`src/rtl/spi_master_arb_if.sv`:
```
// spi_master_arb_if: requester handshakes and SPI link bundle for spi_master_arb
interface spi_master_arb_if;
  logic       req0, we0, ack0, done0;
  logic [4:0] addr0;
  logic [7:0] wdata0;
  logic       req1, we1, ack1, done1;
  logic [4:0] addr1;
  logic [7:0] wdata1;
  logic [7:0] rdata;
  logic       SCLK, CS_n, MOSI, MISO;
  modport master (
    input  req0, we0, addr0, wdata0, req1, we1, addr1, wdata1, MISO,
    output ack0, done0, ack1, done1, rdata, SCLK, CS_n, MOSI
  );
  modport slave (
    output req0, we0, addr0, wdata0, req1, we1, addr1, wdata1, MISO,
    input  ack0, done0, ack1, done1, rdata, SCLK, CS_n, MOSI
  );
endinterface

```
`src/rtl/spi_master_arb.sv`:
```
// spi_master_arb: round-robin two-port SPI master serialising 14-bit LSB-first frames
module spi_master_arb #(
  parameter int CLK_DIV = 2,
  parameter int GAP     = 2
) (
  input logic              clk,
  input logic              rst,
  spi_master_arb_if.master bus
);
  typedef enum logic [1:0] {S_IDLE, S_SHIFT, S_TAIL, S_GAP} state_t;
  localparam logic [7:0] DIV_M1 = 8'(CLK_DIV - 1);
  localparam logic [7:0] GAP_M1 = 8'(GAP - 1);
  state_t      state_q, state_d;
  logic        last_q, last_d;
  logic        we_q, we_d;
  logic [12:0] sh_q, sh_d;
  logic [7:0]  rx_q, rx_d;
  logic [7:0]  rdata_q, rdata_d;
  logic [7:0]  div_q, div_d;
  logic [3:0]  rise_q, rise_d;
  logic [7:0]  gap_q, gap_d;
  logic        sclk_q, sclk_d;
  logic        cs_n_q, cs_n_d;
  logic        mosi_q, mosi_d;
  logic        ack0_q, ack0_d, ack1_q, ack1_d;
  logic        done0_q, done0_d, done1_q, done1_d;
  logic        tick, win, arb;
  logic [13:0] frame;
  assign bus.ack0  = ack0_q;
  assign bus.ack1  = ack1_q;
  assign bus.done0 = done0_q;
  assign bus.done1 = done1_q;
  assign bus.rdata = rdata_q;
  assign bus.SCLK  = sclk_q;
  assign bus.CS_n  = cs_n_q;
  assign bus.MOSI  = mosi_q;
  // next-state: arbitration, SCLK divider, frame shifting and read capture
  always_comb begin
    state_d = state_q;
    last_d  = last_q;
    we_d    = we_q;
    sh_d    = sh_q;
    rx_d    = rx_q;
    rdata_d = rdata_q;
    div_d   = div_q;
    rise_d  = rise_q;
    gap_d   = gap_q;
    sclk_d  = sclk_q;
    cs_n_d  = cs_n_q;
    mosi_d  = mosi_q;
    ack0_d  = 1'b0;
    ack1_d  = 1'b0;
    done0_d = 1'b0;
    done1_d = 1'b0;
    arb     = 1'b0;
    tick    = div_q == DIV_M1;
    win     = (bus.req0 & bus.req1) ? ~last_q : bus.req1;
    frame   = win ? {bus.we1 ? bus.wdata1 : 8'h00, bus.we1, bus.addr1}
                  : {bus.we0 ? bus.wdata0 : 8'h00, bus.we0, bus.addr0};
    if (state_q == S_SHIFT || state_q == S_TAIL) div_d = tick ? 8'd0 : div_q + 8'd1;
    unique case (state_q)
      S_IDLE: arb = 1'b1;
      S_SHIFT: if (tick) begin
        sclk_d = ~sclk_q;
        if (!sclk_q) begin
          rise_d  = rise_q + 4'd1;
          rx_d    = {bus.MISO, rx_q[7:1]};
          state_d = rise_q == 4'd13 ? S_TAIL : S_SHIFT;
        end else begin
          mosi_d = sh_q[0];
          sh_d   = {1'b0, sh_q[12:1]};
        end
      end
      S_TAIL: if (tick) begin
        sclk_d  = 1'b0;
        cs_n_d  = 1'b1;
        mosi_d  = 1'b0;
        done0_d = ~last_q;
        done1_d = last_q;
        rdata_d = we_q ? rdata_q : rx_q;
        gap_d   = GAP_M1;
        state_d = S_GAP;
      end
      S_GAP: begin
        arb     = gap_q == 8'd0;
        gap_d   = arb ? gap_q : gap_q - 8'd1;
        state_d = arb ? S_IDLE : S_GAP;
      end
    endcase
    if (arb && (bus.req0 || bus.req1)) begin
      state_d = S_SHIFT;
      last_d  = win;
      ack0_d  = ~win;
      ack1_d  = win;
      we_d    = frame[5];
      sh_d    = frame[13:1];
      mosi_d  = frame[0];
      cs_n_d  = 1'b0;
      sclk_d  = 1'b0;
      div_d   = 8'd0;
      rise_d  = 4'd0;
    end
  end
  // state register with synchronous reset that aborts any frame in flight
  always_ff @(posedge clk) begin
    if (rst) begin
      state_q <= S_IDLE;
      last_q  <= 1'b1;
      we_q    <= 1'b0;
      sh_q    <= '0;
      rx_q    <= '0;
      rdata_q <= '0;
      div_q   <= '0;
      rise_q  <= '0;
      gap_q   <= '0;
      sclk_q  <= 1'b0;
      cs_n_q  <= 1'b1;
      mosi_q  <= 1'b0;
      ack0_q  <= 1'b0;
      ack1_q  <= 1'b0;
      done0_q <= 1'b0;
      done1_q <= 1'b0;
    end else begin
      state_q <= state_d;
      last_q  <= last_d;
      we_q    <= we_d;
      sh_q    <= sh_d;
      rx_q    <= rx_d;
      rdata_q <= rdata_d;
      div_q   <= div_d;
      rise_q  <= rise_d;
      gap_q   <= gap_d;
      sclk_q  <= sclk_d;
      cs_n_q  <= cs_n_d;
      mosi_q  <= mosi_d;
      ack0_q  <= ack0_d;
      ack1_q  <= ack1_d;
      done0_q <= done0_d;
      done1_q <= done1_d;
    end
  end
endmodule

```
`src/flat_wrapper.sv`:
```
// flat-port wrapper written by rule: the top's interface ports become plain ports
module spi_master_arb_flat 
#(
  parameter int CLK_DIV = 2,
  parameter int GAP     = 2
)
  (clk, rst, bus_req0, bus_we0, bus_addr0, bus_wdata0, bus_req1, bus_we1, bus_addr1, bus_wdata1, bus_MISO, bus_ack0, bus_done0, bus_ack1, bus_done1, bus_rdata, bus_SCLK, bus_CS_n, bus_MOSI);
  spi_master_arb_if bus_i ();
  input logic clk;
  input logic rst;
  input wire logic [$bits(bus_i.req0)-1:0] bus_req0;
  input wire logic [$bits(bus_i.we0)-1:0] bus_we0;
  input wire logic [$bits(bus_i.addr0)-1:0] bus_addr0;
  input wire logic [$bits(bus_i.wdata0)-1:0] bus_wdata0;
  input wire logic [$bits(bus_i.req1)-1:0] bus_req1;
  input wire logic [$bits(bus_i.we1)-1:0] bus_we1;
  input wire logic [$bits(bus_i.addr1)-1:0] bus_addr1;
  input wire logic [$bits(bus_i.wdata1)-1:0] bus_wdata1;
  input wire logic [$bits(bus_i.MISO)-1:0] bus_MISO;
  output wire logic [$bits(bus_i.ack0)-1:0] bus_ack0;
  output wire logic [$bits(bus_i.done0)-1:0] bus_done0;
  output wire logic [$bits(bus_i.ack1)-1:0] bus_ack1;
  output wire logic [$bits(bus_i.done1)-1:0] bus_done1;
  output wire logic [$bits(bus_i.rdata)-1:0] bus_rdata;
  output wire logic [$bits(bus_i.SCLK)-1:0] bus_SCLK;
  output wire logic [$bits(bus_i.CS_n)-1:0] bus_CS_n;
  output wire logic [$bits(bus_i.MOSI)-1:0] bus_MOSI;
  assign bus_i.req0 = bus_req0;
  assign bus_i.we0 = bus_we0;
  assign bus_i.addr0 = bus_addr0;
  assign bus_i.wdata0 = bus_wdata0;
  assign bus_i.req1 = bus_req1;
  assign bus_i.we1 = bus_we1;
  assign bus_i.addr1 = bus_addr1;
  assign bus_i.wdata1 = bus_wdata1;
  assign bus_i.MISO = bus_MISO;
  assign bus_ack0 = bus_i.ack0;
  assign bus_done0 = bus_i.done0;
  assign bus_ack1 = bus_i.ack1;
  assign bus_done1 = bus_i.done1;
  assign bus_rdata = bus_i.rdata;
  assign bus_SCLK = bus_i.SCLK;
  assign bus_CS_n = bus_i.CS_n;
  assign bus_MOSI = bus_i.MOSI;
  spi_master_arb #(.CLK_DIV(CLK_DIV), .GAP(GAP)) u_core (.clk(clk), .rst(rst), .bus(bus_i));
endmodule
```
`config.mk`:
```
export PLATFORM = ihp-sg13g2
export DESIGN_NAME = spi_master_arb_flat
export DESIGN_NICKNAME = d
export VERILOG_FILES = /design/src/rtl/spi_master_arb_if.sv /design/src/rtl/spi_master_arb.sv /design/src/flat_wrapper.sv
export SDC_FILE = /design/constraint.sdc
export NUM_CORES = 1
export LEC_CHECK = 0
export ABC_CLOCK_PERIOD_IN_PS = 1200
export BUFFER_PORTS_ARGS = -buffer_cell sg13g2_buf_2
export CORE_MARGIN = 24
export CORE_UTILIZATION = 47
export DETAILED_ROUTE_END_ITERATION = 8
export GPL_TIMING_DRIVEN = 0
export PLACE_DENSITY = 0.69
export SLEW_MARGIN = 20
export SYNTH_ARGS = -nofsm -noshare
export SYNTH_HDL_FRONTEND = slang
export SYNTH_SLANG_ARGS = --single-unit
```
`constraint.sdc`:
```
create_clock -name clk -period 1.2 [get_ports clk]
set_input_delay 0.18 -clock clk [delete_from_list [all_inputs] [get_ports clk]]
set_output_delay 0.18 -clock clk [all_outputs]
set_load 0.03 [all_outputs]
```
# Yosys cells after proc, flatten, opt, wreduce, memory -nomap -nowiden
# Index checks and enable logic that the tools add are counted.
classes:
  n_addsub: 3
  n_eq_ne: 13
  n_mux: 30
  n_bitwise: 8
  n_reduce_logical: 26
op_table:
  columns: ["op", "n"]
  rows:
  - ["$mux 13", 4]
  - ["$mux 8", 5]
  - ["$pmux 8 s2", 1]
  - ["$reduce_and 3->1", 5]
  - ["$mux 14", 1]
  - ["$reduce_and 4->1", 3]
  - ["$reduce_bool 2->1", 6]
  - ["$mux 1", 10]
  - ["$mux 2", 5]
  - ["$ne 3x2->1 const B", 3]
  - ["$add 8x1->8 const B", 1]
  - ["$eq 8x1->1 const B", 1]
  - ["$logic_not 8->1", 1]
  - ["$sub 8x1->8 const B", 1]
  - ["$not 1->1", 7]
  - ["$pmux 1 s2", 3]
  - ["$pmux 2 s3", 1]
  - ["$reduce_bool 3->1", 2]
  - ["$add 4x1->4 const B", 1]
  - ["$eq 2x2->1 const B", 2]
  - ["$eq 4x4->1 const B", 1]
  - ["$ne 2x1->1 const B", 2]
  - ["$ne 2x2->1 const B", 2]
  - ["$reduce_bool 4->1", 1]
  - ["other kinds (9)", 11]
word_totals:
  regBits: 60
  out_inout_bits: 15

# Depth between registers and ports, before layout
# Gate-level depths: netlist of the first run.
logic_depth:
  word_depth: 6
  depth_mapped: 7
  mapped_depth_nobuf: 5

# Least setup slack after synthesis of the first run
# OpenSTA, ideal clock, no wires.
synth_path:
  path_type: "flip-flop to flip-flop"
  from: "register u_core.div_q[3]"
  to: "register u_core.rdata_q[5] (netlist: u_core.bus.rdata[5])"
  t_arrival_ps: 1104
  path_slack_ps: -30
  stages_incl_launch_ff: 8
  period_less_slack_ps: 1230
  cell_sequence: "dfrbpq_1 or4_2 or3_1 buf_4 nor3_2 buf_8 nand2b_1 a21oi_1"
synth_between:
  elab_chain_cells: 2
synth_lines:
  columns: ["item", "line_no", "rtl"]
  rows:
  - ["start: declaration", "spi_master_arb.sv:19", "logic [7:0] div_q, div_d;"]
  - ["start signal: assignment", "spi_master_arb.sv:130", "div_q <= div_d;"]
  - ["$eq 8x1->1", "spi_master_arb.sv:56", "tick = div_q == DIV_M1;"]
  - ["$reduce_and 3->1 (no line)", null, null]
  - ["end signal: assignment", "spi_master_arb.sv:129", "rdata_q <= rdata_d;"]
  - ["end: declaration", "spi_master_arb.sv:18", "logic [7:0] rdata_q, rdata_d;"]
# Every way passes these cells.
# A chain may end at the register's enable or synchronous reset.

# Worst setup path in the final report of the first run
layout_path:
  from: "register u_core.div_q[6]"
  to: "register u_core.rise_q[3]"
layout_between:
  elab_chain_cells: 2
layout_lines:
  columns: ["item", "line_no", "rtl"]
  rows:
  - ["$eq 8x1->1", "spi_master_arb.sv:56", null]
  - ["$reduce_and 3->1 (no line)", null, null]
  - ["end signal: assignment", "spi_master_arb.sv:131", "rise_q <= rise_d;"]
  - ["end: declaration", "spi_master_arb.sv:20", "logic [3:0] rise_q, rise_d;"]
# Every way passes these cells.

==> summary.md, run 1 <==
| Metric | Value |
|---|---|
| Hold Crit Class | in -> reg |
| Clk Latency, worst-skew pair | 330 ps |
| Tmin final | 1290 ps |
| CTS Buf Count | 17 |
| Post-Syn Instances | 350 |
| H-Tree Level Count | 4 |
| Vias in the first global route | 3042 |
| Crit Path Class | reg -> reg |
| DR WL Metal4 | 449 microns |
| Worst R2R Start | u_core.div_q[6] |
| Final core utilization | 69.2% |
| Crit path arrival time | 1490 ps |
| Layout fillers | 558 |
| Top-area cell type share of the netlist area | 50.9% |
| Avg Inst Size Synth | 16.5 sq um |
| Setup total negative slack | -2240 ps |
| Status | finished, violations left |
| Total grt overflow | 0 |
| Routed WL | 12500 microns |
| RSZ-0062 raised after global routing | yes |
| Max-fanout violation count | 1 |
| CTS Sinks | 60 |
| Seq/Total Area, Yosys | 50.9% |
| Relative slew slack | 88.3% |
| Layout Nets | 557 |
| Via count | 2919 |
| Fin Hold WS | 79.1 ps |
| Worst hold start | rst |
| DRC | 0 |
| R2R Setup Slk | -90 ps |
| Pre-Repair DR Iteration Count | 4 |
| Max_cap viols | 0 |
| Highest clock rate | 0.776 GHz |
| Synthesized flop and latch total | 60 |
| Non-Filler Instances | 526 |
| Top-count cell post-synth | dfrbpq_1 |
| Failing checks | max-fanout violations, negative setup slack |
| Placed cells | 472 |
| CTS tree | built |
| Reg2Reg Capture Point | u_core.rise_q[3] |
| Leak Pwr | 281 nW |
| Synth-to-Final Area Change | 40.2% |
| Cell Area, Placed | 6740 sq um |
| Synth area leader | dfrbpq_1 |
| Ratio of cells with drive above 1 in the final layout | 32.9% |
| IO Pins | 48 |
| Antenna violations before repair | 0 |
| GPL Wtd Cong | 0.504 |
| Drt wl/cell | 23.7 microns |
| Number of diodes | 0 |
| CP Capture Type | register |
| Die ar. | 25200 sq um |
| Synth Flop Type | dfrbpq_1 |
| Final instance area | 8090 sq um |
| WHS Path Cells | 3 |
| TAP cells | 0 |
| Hold Vio Cnt, Final | 0 |
| WP data required | 1410 ps |
| Initial DRC count | 159 |
| GR Util All Layers | 6.62% |
| CTS max path bufs | 2 |
| DP HPWL | 8550 microns |
| Top cells by count, synth | dfrbpq_1 (60), nand2_1 (48), a21oi_1 (37) |
| Critical Path Start Type | register |
| Slew Limit Fails | 0 |
| Pwr dens | 592 nW/um^2 |
| Core Footprint | 11700 sq um |
| Via density | 5.55 |
| Crit path max fanout | 4 |
| Actual slew at the worst max-slew pin | 293 ps |
| DIE HEIGHT | 159 microns |
| First-pass GRT wire length | 19400 microns |
| Synth unique cells | 34 |
| VDD IR-drop max | 7.10 mV |
| Die X | 159 microns |
| Largest net degree at the start of global routing | 17 |
| Root Buffer | buf_4 |
| Row count | 28 |
| Clock skew | 4.12 ps |
| Power, Total | 4.79 mW |
| Top post-synthesis cells by area | dfrbpq_1 (51%), nand2_1 (6.0%), a21oi_1 (5.8%), mux2_1 (4.4%), nand3_1 (4.2%) |
| Wl on Metal2 | 6890 microns |
| Synth warn | 1 |
| PnR worst setup slack | -88.2 ps |
| Worst R2R Path Depth | 8 |
| Hold worst-path end | u_core.bus.done1 |
| PortBufs | 45 |
| Crit share post-route | 107% |
| Metal3 wire len | 5120 microns |
| Starting Density | 49.4% |
| Post-route ant nets | 0 |
| DP Worst Slack | -409 ps |
| Mapped cell area | 5770 sq um |
| Final setup violation count | 54 |
| CTS clk-pin slew, worst paths | 30 ps |
==> registers in the layout, summed over array words and instances (netlist names) <==
signal / flops
u_core.bus.done1: 1
u_core.sh_q: 13
u_core.div_q: 8
u_core.rise_q: 4
u_core.state_q: 2
u_core.bus.SCLK: 1
u_core.we_q: 1
u_core.last_q: 1
u_core.gap_q: 8
u_core.bus.ack0: 1
u_core.bus.MOSI: 1
u_core.rx_q: 8
u_core.bus.CS_n: 1
u_core.bus.done0: 1
u_core.bus.ack1: 1
u_core.bus.rdata: 8
==> final cells by class <==
| cell class | instances | area, sq um | area share (%) |
|---|---|---|---|
| flip-flops and latches | 60 | 2960 | 36.6 |
| inverters | 9 | 49.0 | 0.606 |
| multi-input cells | 261 | 2850 | 35.3 |
| clock inverters | 4 | 21.8 | 0.269 |
| tie cells | 60 | 435 | 5.38 |
| plain buffers | 14 | 192 | 2.38 |
| clock buffers | 17 | 392 | 4.84 |
| repair buffers | 101 | 1190 | 14.7 |
==> cell usage in the layout, fill, tap and decap left out, types with 7 or more instances in the layout <==
master	Yosys	routed
nand3_1	27	27
a21o_1	10	9
xor2_1	7	7
dfrbpq_2	0	10
inv_1	9	13
tiehi	1	60
nor3_1	12	11
a21oi_2	0	17
dfrbpq_1	60	50
nor2_2	0	12
buf_1	13	35
a21oi_1	37	20
buf_2	3	56
nand2_2	1	25
buf_8	1	32
nand2_1	48	24
o21ai_1	12	12
nor2_1	26	14
and2_1	10	8
mux2_1	14	14
nand2b_1	13	13
==> layer usage <==
layer	share of wire [%]	GRT usage (%)
Metal4	3.6	0.0875
Metal3	41	10.2
Metal5	0	0
Metal2	55	17.0
==> worst max-delay path: stages (launching register included) <==
cell and delay [ps]:
dfrbpq_2 180, or4_2 270, buf_1 90, nor4_2 120
buf_2 140, buf_8 80, nand4_1 110, xor2_1 120
nor2_1 60
==> what timing repair did <==
item | CTS | global route
endpoints found under the hold margin | 0 | 1
setup buffers | 28 | 13
gates resized for setup | 95 | 35
pin swaps | 48 | 41
setup endpoints to repair | 56 | 60
hold buffers | 0 | 1
==> report_power, final <==
part / total [mW] / switching [mW] / internal (mW)
clock: 1.59 / 0.580 / 1.01
sequential: 2.79 / 0.0219 / 2.76
combinational: 0.411 / 0.209 / 0.201
==> logic make-up after synthesis <==
family,share of synthesized area [%]
mux,4.75
other cells,0.126
compound gates,11.8
simple gates,25.7
flops,50.9
buf+inv,3.87
xor+xnor,2.77
==> worst max-delay path by stage <==
stage	depth (start not counted)	slack (ps)	endpoint	from
3_5_place_dp	8	-410	u_core.bus.rdata[6]	u_core.div_q[4]
4_1_cts	8	-110	u_core.bus.rdata[5]	u_core.div_q[5]
2_1_floorplan	7	-10	u_core.bus.rdata[5]	u_core.div_q[4]
3_3_place_gp	6	-270	u_core.rise_q[0]	u_core.state_q[0]
6_report	8	-90	u_core.rise_q[3]	u_core.div_q[6]
5_1_grt	8	-160	u_core.we_q	u_core.gap_q[5]
Power figures use the tool's default switching activity.
==> run 2: changes to the inputs <==
--- a/config.mk
+++ b/config.mk
@@ -7,7 +7,6 @@
 export LEC_CHECK = 0
 export ABC_CLOCK_PERIOD_IN_PS = 1200
 export BUFFER_PORTS_ARGS = -buffer_cell sg13g2_buf_2
-export CORE_MARGIN = 24
 export CORE_UTILIZATION = 47
 export DETAILED_ROUTE_END_ITERATION = 8
 export GPL_TIMING_DRIVEN = 0
==> summary.md, run 2 (synthesis results as in run 1) <==
| Metric | Value |
|---|---|
| Status | finished, violations left |
| Failing checks | max-fanout violations, negative setup slack |
| Largest net degree at the start of global routing | 17 |
| Layout Nets | 565 |
| Antenna violations before repair | 0 |
| Relative slew slack | 90.3% |
| TAP cells | 0 |
| Hold_buf cts | 0 |
| Root Buffer | buf_4 |
| Post-route ant nets | 0 |
| Pwr dens | 586 nW/um^2 |
| Core Footprint | 11700 sq um |
| Cell mode on critical path | buf_2 |
| Sw frac | 17.1% |
| Routed WL | 12200 microns |
| Layout fillers | 543 |
| CP max stage cell | or4_2 |
| Highest clock rate | 0.780 GHz |
| Clock skew | 5.65 ps |
| Max-fanout violation count | 1 |
| Synth-to-Final Area Change | 42.2% |
| Drt wl/cell | 22.9 microns |
| DR WL Metal4 | 631 microns |
| Crit path arrival time | 1480 ps |
| Via count | 3008 |
| Slowest stage delay, CP | 270 ps |
| CTS Buf Count | 17 |
| CP Capture Type | register |
| WP data required | 1400 ps |
| Max_cap viols | 0 |
| Placed cells | 472 |
| H-Tree Level Count | 4 |
| GR Util All Layers | 7.74% |
| DP HPWL | 8310 microns |
| Most common cell after layout, fill and taps aside | tiehi |
| Leak Pwr | 277 nW |
| Vias in the first global route | 2965 |
| IO Pins | 48 |
| Initial DRC count | 180 |
| Final core utilization | 70.2% |
| Max FFs per register | 13 |
| CTS Sinks | 60 |
| Die X | 146 microns |
| Crit path max fanout | 5 |
| Total grt overflow | 0 |
| Crit share post-route | 107% |
| Pre-Repair DR Iteration Count | 4 |
| Worst path buffer plus inverter count | 3 |
| Most flop-heavy register | u_core.sh_q |
| CTS clk-pin slew, worst paths | 30 ps |
| Clock share of power | 33.2% |
| Clk Latency, worst-skew pair | 330 ps |
| Metal3 wire len | 5020 microns |
| Die ar. | 21300 sq um |
| Fin Hold WS | 31.2 ps |
| CP delay by family, top | simple AND/OR/NAND/NOR gates |
| Psw | 824 uW |
| PnR worst setup slack | -81.6 ps |
| RSZ-0062 raised after global routing | yes |
| Logic pwr share | 8.8% |
| Hold Vio Cnt, Final | 0 |
| Crit Path Class | reg -> reg |
| Sequential power share | 57.9% |
| Ratio of cells with drive above 1 in the final layout | 33.1% |
| Critical Path Start Type | register |
| CTS max path bufs | 2 |
| CP Cell Sequence | or4_2 > buf_2 > nor4_2 > buf_2 > buf_8 > nand3_1 > xor2_1 > nor2_1 |
| DRC | 0 |
| Wl on Metal2 | 6580 microns |
| Non-Filler Instances | 534 |
| CTS tree | built |
| Most frequent cells in the layout | tiehi (60), buf_2 (56), dfrbpq_1 (48) |
| DIE HEIGHT | 146 microns |
| P_int | 3.99 mW |
| Hold Crit Class | in -> reg |
| GPL Wtd Cong | 0.490 |
| Actual slew at the worst max-slew pin | 243 ps |
| Final setup violation count | 45 |
| Slew Limit Fails | 0 |
| Tmin final | 1280 ps |
| First-pass GRT wire length | 18600 microns |
| Number of diodes | 0 |
| VDD IR-drop max | 9.23 mV |
| PortBufs | 45 |
| Via density | 5.63 |
| Row count | 28 |
| Starting Density | 49.4% |
## run 2: changes by cell type in the layout (fill, tap and decap cells not counted), sizes merged
cell,change
buf,+9
dlygate4sd3,-1
## run 2: metal layers
| metal | GRT usage (%) | up-vias | share of wire, % |
|---|---|---|---|
| Metal1 | - | 1570 | - |
| Metal2 | 20.1 | 1338 | 54 |
| Metal4 | 0.108 | 2 | 5.2 |
| Metal3 | 11.7 | 98 | 41 |
| Metal5 | 0 | - | 0.049 |
## run 2: cell type report
class | instances | area [sq um] | share of cell area (%)
Buffer | 14 | 230 | 2.81
Clock buffer | 17 | 392 | 4.77
Clock inverter | 4 | 21.8 | 0.265
Inverter | 9 | 49.0 | 0.597
Multi-Input combinational cell | 261 | 2880 | 35.1
Sequential cell | 60 | 2960 | 36.1
Tie cell | 60 | 435 | 5.31
Timing Repair Buffer | 109 | 1240 | 15.1
## run 2: worst register-to-register path, stage by stage, from the launching register on
cell,delay [ps]
dfrbpq_2,180
or4_2,270
buf_2,90
nor4_2,110
buf_2,150
buf_8,90
nand3_1,100
xor2_1,120
nor2_1,50
## run 2: final timing paths
kind	start	to	slack, ps	cells after the start
worst max register to register	u_core.div_q[6]	u_core.rise_q[1]	-80	8
worst min register to register	u_core.rx_q[0]	u_core.bus.rdata[0]	300	2
worst min-delay path	bus_MISO	u_core.rx_q[7]	30	3
worst max-delay path	u_core.div_q[6]	u_core.rise_q[1]	-80	8
## run 2: power by group through the flow
| stage | logic (mW) | registers (mW) | clock network [mW] |
|---|---|---|---|
| 2_1_floorplan | 0.174 | 2.81 | 0 |
| 3_3_place_gp | 0.268 | 2.81 | 0 |
| 3_5_place_dp | 0.287 | 2.81 | 0 |
| 4_1_cts | 0.374 | 2.78 | 1.63 |
| 5_1_grt | 0.461 | 2.79 | 1.74 |
| 6_report | 0.425 | 2.79 | 1.60 |
## run 2: repair_timing
item	in CTS	in global routing
endpoints found under the setup margin	57	59
resized for setup	69	66
setup buffers	26	21
pin swaps	36	47
## run 2: stage by stage
stage	power (mW)	cell area, sq um	setup WS [ps]	setup TNS [ps]
floorplan	2.98	6200	-9.98	-20.0
finish	4.81	8210	-81.6	-2280
global placement	3.07	6610	-283	-8970
detailed placement	3.09	6740	-424	-14890
global route	4.98	8210	-152	-5770
CTS	4.78	7700	-113	-3280
==> run 3: changes to the inputs <==
--- a/config.mk
+++ b/config.mk
@@ -5,12 +5,13 @@
 export SDC_FILE = /design/constraint.sdc
 export NUM_CORES = 1
 export LEC_CHECK = 0
+export ABC_AREA = 1
 export ABC_CLOCK_PERIOD_IN_PS = 1200
 export BUFFER_PORTS_ARGS = -buffer_cell sg13g2_buf_2
-export CORE_UTILIZATION = 47
+export CORE_UTILIZATION = 45
 export DETAILED_ROUTE_END_ITERATION = 8
 export GPL_TIMING_DRIVEN = 0
-export PLACE_DENSITY = 0.69
+export PLACE_DENSITY = 0.67
 export SLEW_MARGIN = 20
 export SYNTH_ARGS = -nofsm -noshare
 export SYNTH_HDL_FRONTEND = slang
==> summary.md, run 3 <==
| Metric | Value |
|---|---|
| Hold Vio Cnt, Final | 0 |
| TAP cells | 0 |
| PnR worst setup slack | -139 ps |
| Failing checks | max-fanout violations, negative setup slack |
| Total grt overflow | 0 |
| Placed cells | 483 |
| Via density | 5.07 |
| Psw | 1.01 mW |
| VDD IR-drop max | 6.59 mV |
| Final instance area | 8180 sq um |
| Crit share post-route | 112% |
| Fin Hold WS | 60.4 ps |
| CTS clk-pin slew, worst paths | 30 ps |
| GR Util All Layers | 7.84% |
| Synth unique cells | 29 |
| Top post-synthesis cells by area | dfrbpq_1 (53%), a21oi_1 (7.4%), nand2_1 (7.3%), o21ai_1 (6.5%), inv_1 (4.5%) |
| Initial DRC count | 178 |
| CTS Sinks | 60 |
| Vias in the first global route | 3045 |
| WHS Path Cells | 2 |
| Clock share of power | 32.8% |
| CTS tree | built |
| Most common cell after layout, fill and taps aside | buf_1 |
| Most frequent cells in the layout | buf_1 (62), tiehi (60), buf_2 (59) |
| Final core utilization | 70.0% |
| DIE HEIGHT | 146 microns |
| CP max stage cell | dfrbpq_2 |
| Core Footprint | 11700 sq um |
| Actual slew at the worst max-slew pin | 293 ps |
| Worst R2R Path Depth | 12 |
| Crit Path Class | reg -> reg |
| Clk Latency, worst-skew pair | 330 ps |
| IO Pins | 48 |
| Top layer in use | Metal4 |
| Die ar. | 21300 sq um |
| Number of diodes | 0 |
| CTS max path bufs | 2 |
| Largest net degree at the start of global routing | 17 |
| Sequential power share | 54.4% |
| Highest clock rate | 0.747 GHz |
| Non-Filler Instances | 577 |
| Cell Area, Placed | 6550 sq um |
| Post-Syn Instances | 365 |
| Cell depth of the worst setup path | 12 |
| Max_cap viols | 0 |
| Post-route ant nets | 0 |
| DP HPWL | 7890 microns |
| Hold Crit Class | in -> reg |
| Mapped cell area | 5540 sq um |
| Top-area cell type share of the netlist area | 53.0% |
| Crit path arrival time | 1540 ps |
| Most flop-heavy register | u_core.sh_q |
| Synthesized flop and latch total | 60 |
| PortBufs | 46 |
| Starting Density | 47.4% |
| CP delay by family, top | simple AND/OR/NAND/NOR gates |
| Slowest stage delay, CP | 190 ps |
| Root Buffer | buf_4 |
| Wl on Metal2 | 6670 microns |
| Top-count cell post-synth | dfrbpq_1 |
| Pre-Repair DR Iteration Count | 4 |
| Clock skew | 6.62 ps |
| Final setup violation count | 52 |
| Via count | 2928 |
| P_int | 4.26 mW |
| Tmin final | 1340 ps |
| CP Cell Sequence | nor2_2 > nand3_1 > nor3_2 > nand3_1 > nand2_2 > nand2_2 > buf_8 > inv_8 > nor2_2 > buf_8 > o21ai_1 > a21oi_1 |
| H-Tree Level Count | 4 |
| Synth warn | 1 |
| Relative slew slack | 88.3% |
| Leak Pwr | 275 nW |
| Top cells by count, synth | dfrbpq_1 (60), nand2_1 (56), inv_1 (46) |
| Antenna violations before repair | 0 |
| CP Capture Type | register |
| First-pass GRT wire length | 19000 microns |
| Critical Path Start Type | register |
| Slew Limit Fails | 0 |
| Crit path max fanout | 7 |
| Metal3 wire len | 4840 microns |
| Routed WL | 11800 microns |
| Worst path buffer plus inverter count | 3 |
| Sw frac | 19.2% |
| Avg Inst Size Synth | 15.2 sq um |
| Max-fanout violation count | 1 |
| Status | finished, violations left |
| Max FFs per register | 13 |
| WP data required | 1410 ps |
| Row count | 28 |
| Pwr dens | 645 nW/um^2 |
| Logic pwr share | 12.8% |
| Synth Flop Type | dfrbpq_1 |
| DRC | 0 |
| GPL Wtd Cong | 0.526 |
| Ratio of cells with drive above 1 in the final layout | 35.5% |
| DP Worst Slack | -558 ps |
| Synth-to-Final Area Change | 47.5% |
| CTS Buf Count | 17 |
| Drt wl/cell | 20.5 microns |
| Synth area leader | dfrbpq_1 |
| Die X | 146 microns |
| Layout Nets | 597 |
| Seq/Total Area, Yosys | 53.0% |
| DR WL Metal4 | 315 microns |
| RSZ-0062 raised after global routing | yes |
-- run 3: logic make-up (layout without fill, tap and decap cells) --
family                 after synthesis  in the layout  share of synthesized area, %
buffers and inverters               61            214                          6.97
AND/OR/NAND/NOR                    139            139                          21.5
other                                1             60                         0.131
AO/OA/AOI/OAI                      100            100                          17.3
flip-flops                          60             60                          53.0
XOR/XNOR                             4              4                          1.05
-- run 3: final timing paths --
kind              slack [ps]            start               end
setup / recovery        -140  u_core.gap_q[0]  u_core.rise_q[2]
hold / removal            60              rst   u_core.gap_q[2]
setup reg to reg        -140  u_core.gap_q[0]  u_core.rise_q[2]
hold reg to reg          290  u_core.gap_q[7]   u_core.gap_q[7]
-- run 3: power by group through the flow --
stage               clock, mW  sequential [mW]  combinational (mW)
floorplan                   0             2.89               0.297
global placement            0             2.89               0.416
detailed placement          0             2.89               0.439
CTS                      1.75             2.87               0.618
global route             1.86             2.87               0.737
finish                   1.73             2.87               0.675
-- run 3: layout make-up --
type | count | area [sq um]
sequential | 60 | 2950
inverter | 51 | 339
multi-input combinational | 243 | 2490
tie | 60 | 435
buffer | 9 | 99.8
clock buffer | 28 | 472
fill | 565 | 3510
timing repair buffer | 122 | 1370
clock inverter | 4 | 21.8
-- run 3: through the flow --
| stage | setup TNS (ps) | total power, mW |
|---|---|---|
| final | -4500 | 5.27 |
| after global routing | -10260 | 5.47 |
| after CTS | -4600 | 5.24 |
| after detailed placement | -18740 | 3.33 |
| after global placement | -14400 | 3.30 |
| after floorplan | -1170 | 3.19 |
-- run 3: routing by layer --
layer | track usage (%) | vias up
Metal1 | - | 1604
Metal2 | 20.8 | 1268
Metal3 | 11.6 | 56
Metal4 | 0.0433 | 0
Metal5 | 0 | -
-- run 3: timing repair --
| action | in CTS | in global routing |
|---|---|---|
| setup buffers | 53 | 21 |
| setup endpoints to repair | 60 | 60 |
| resized for setup | 83 | 44 |
| hold buffers | 0 | 0 |
| pin swaps | 25 | 23 |
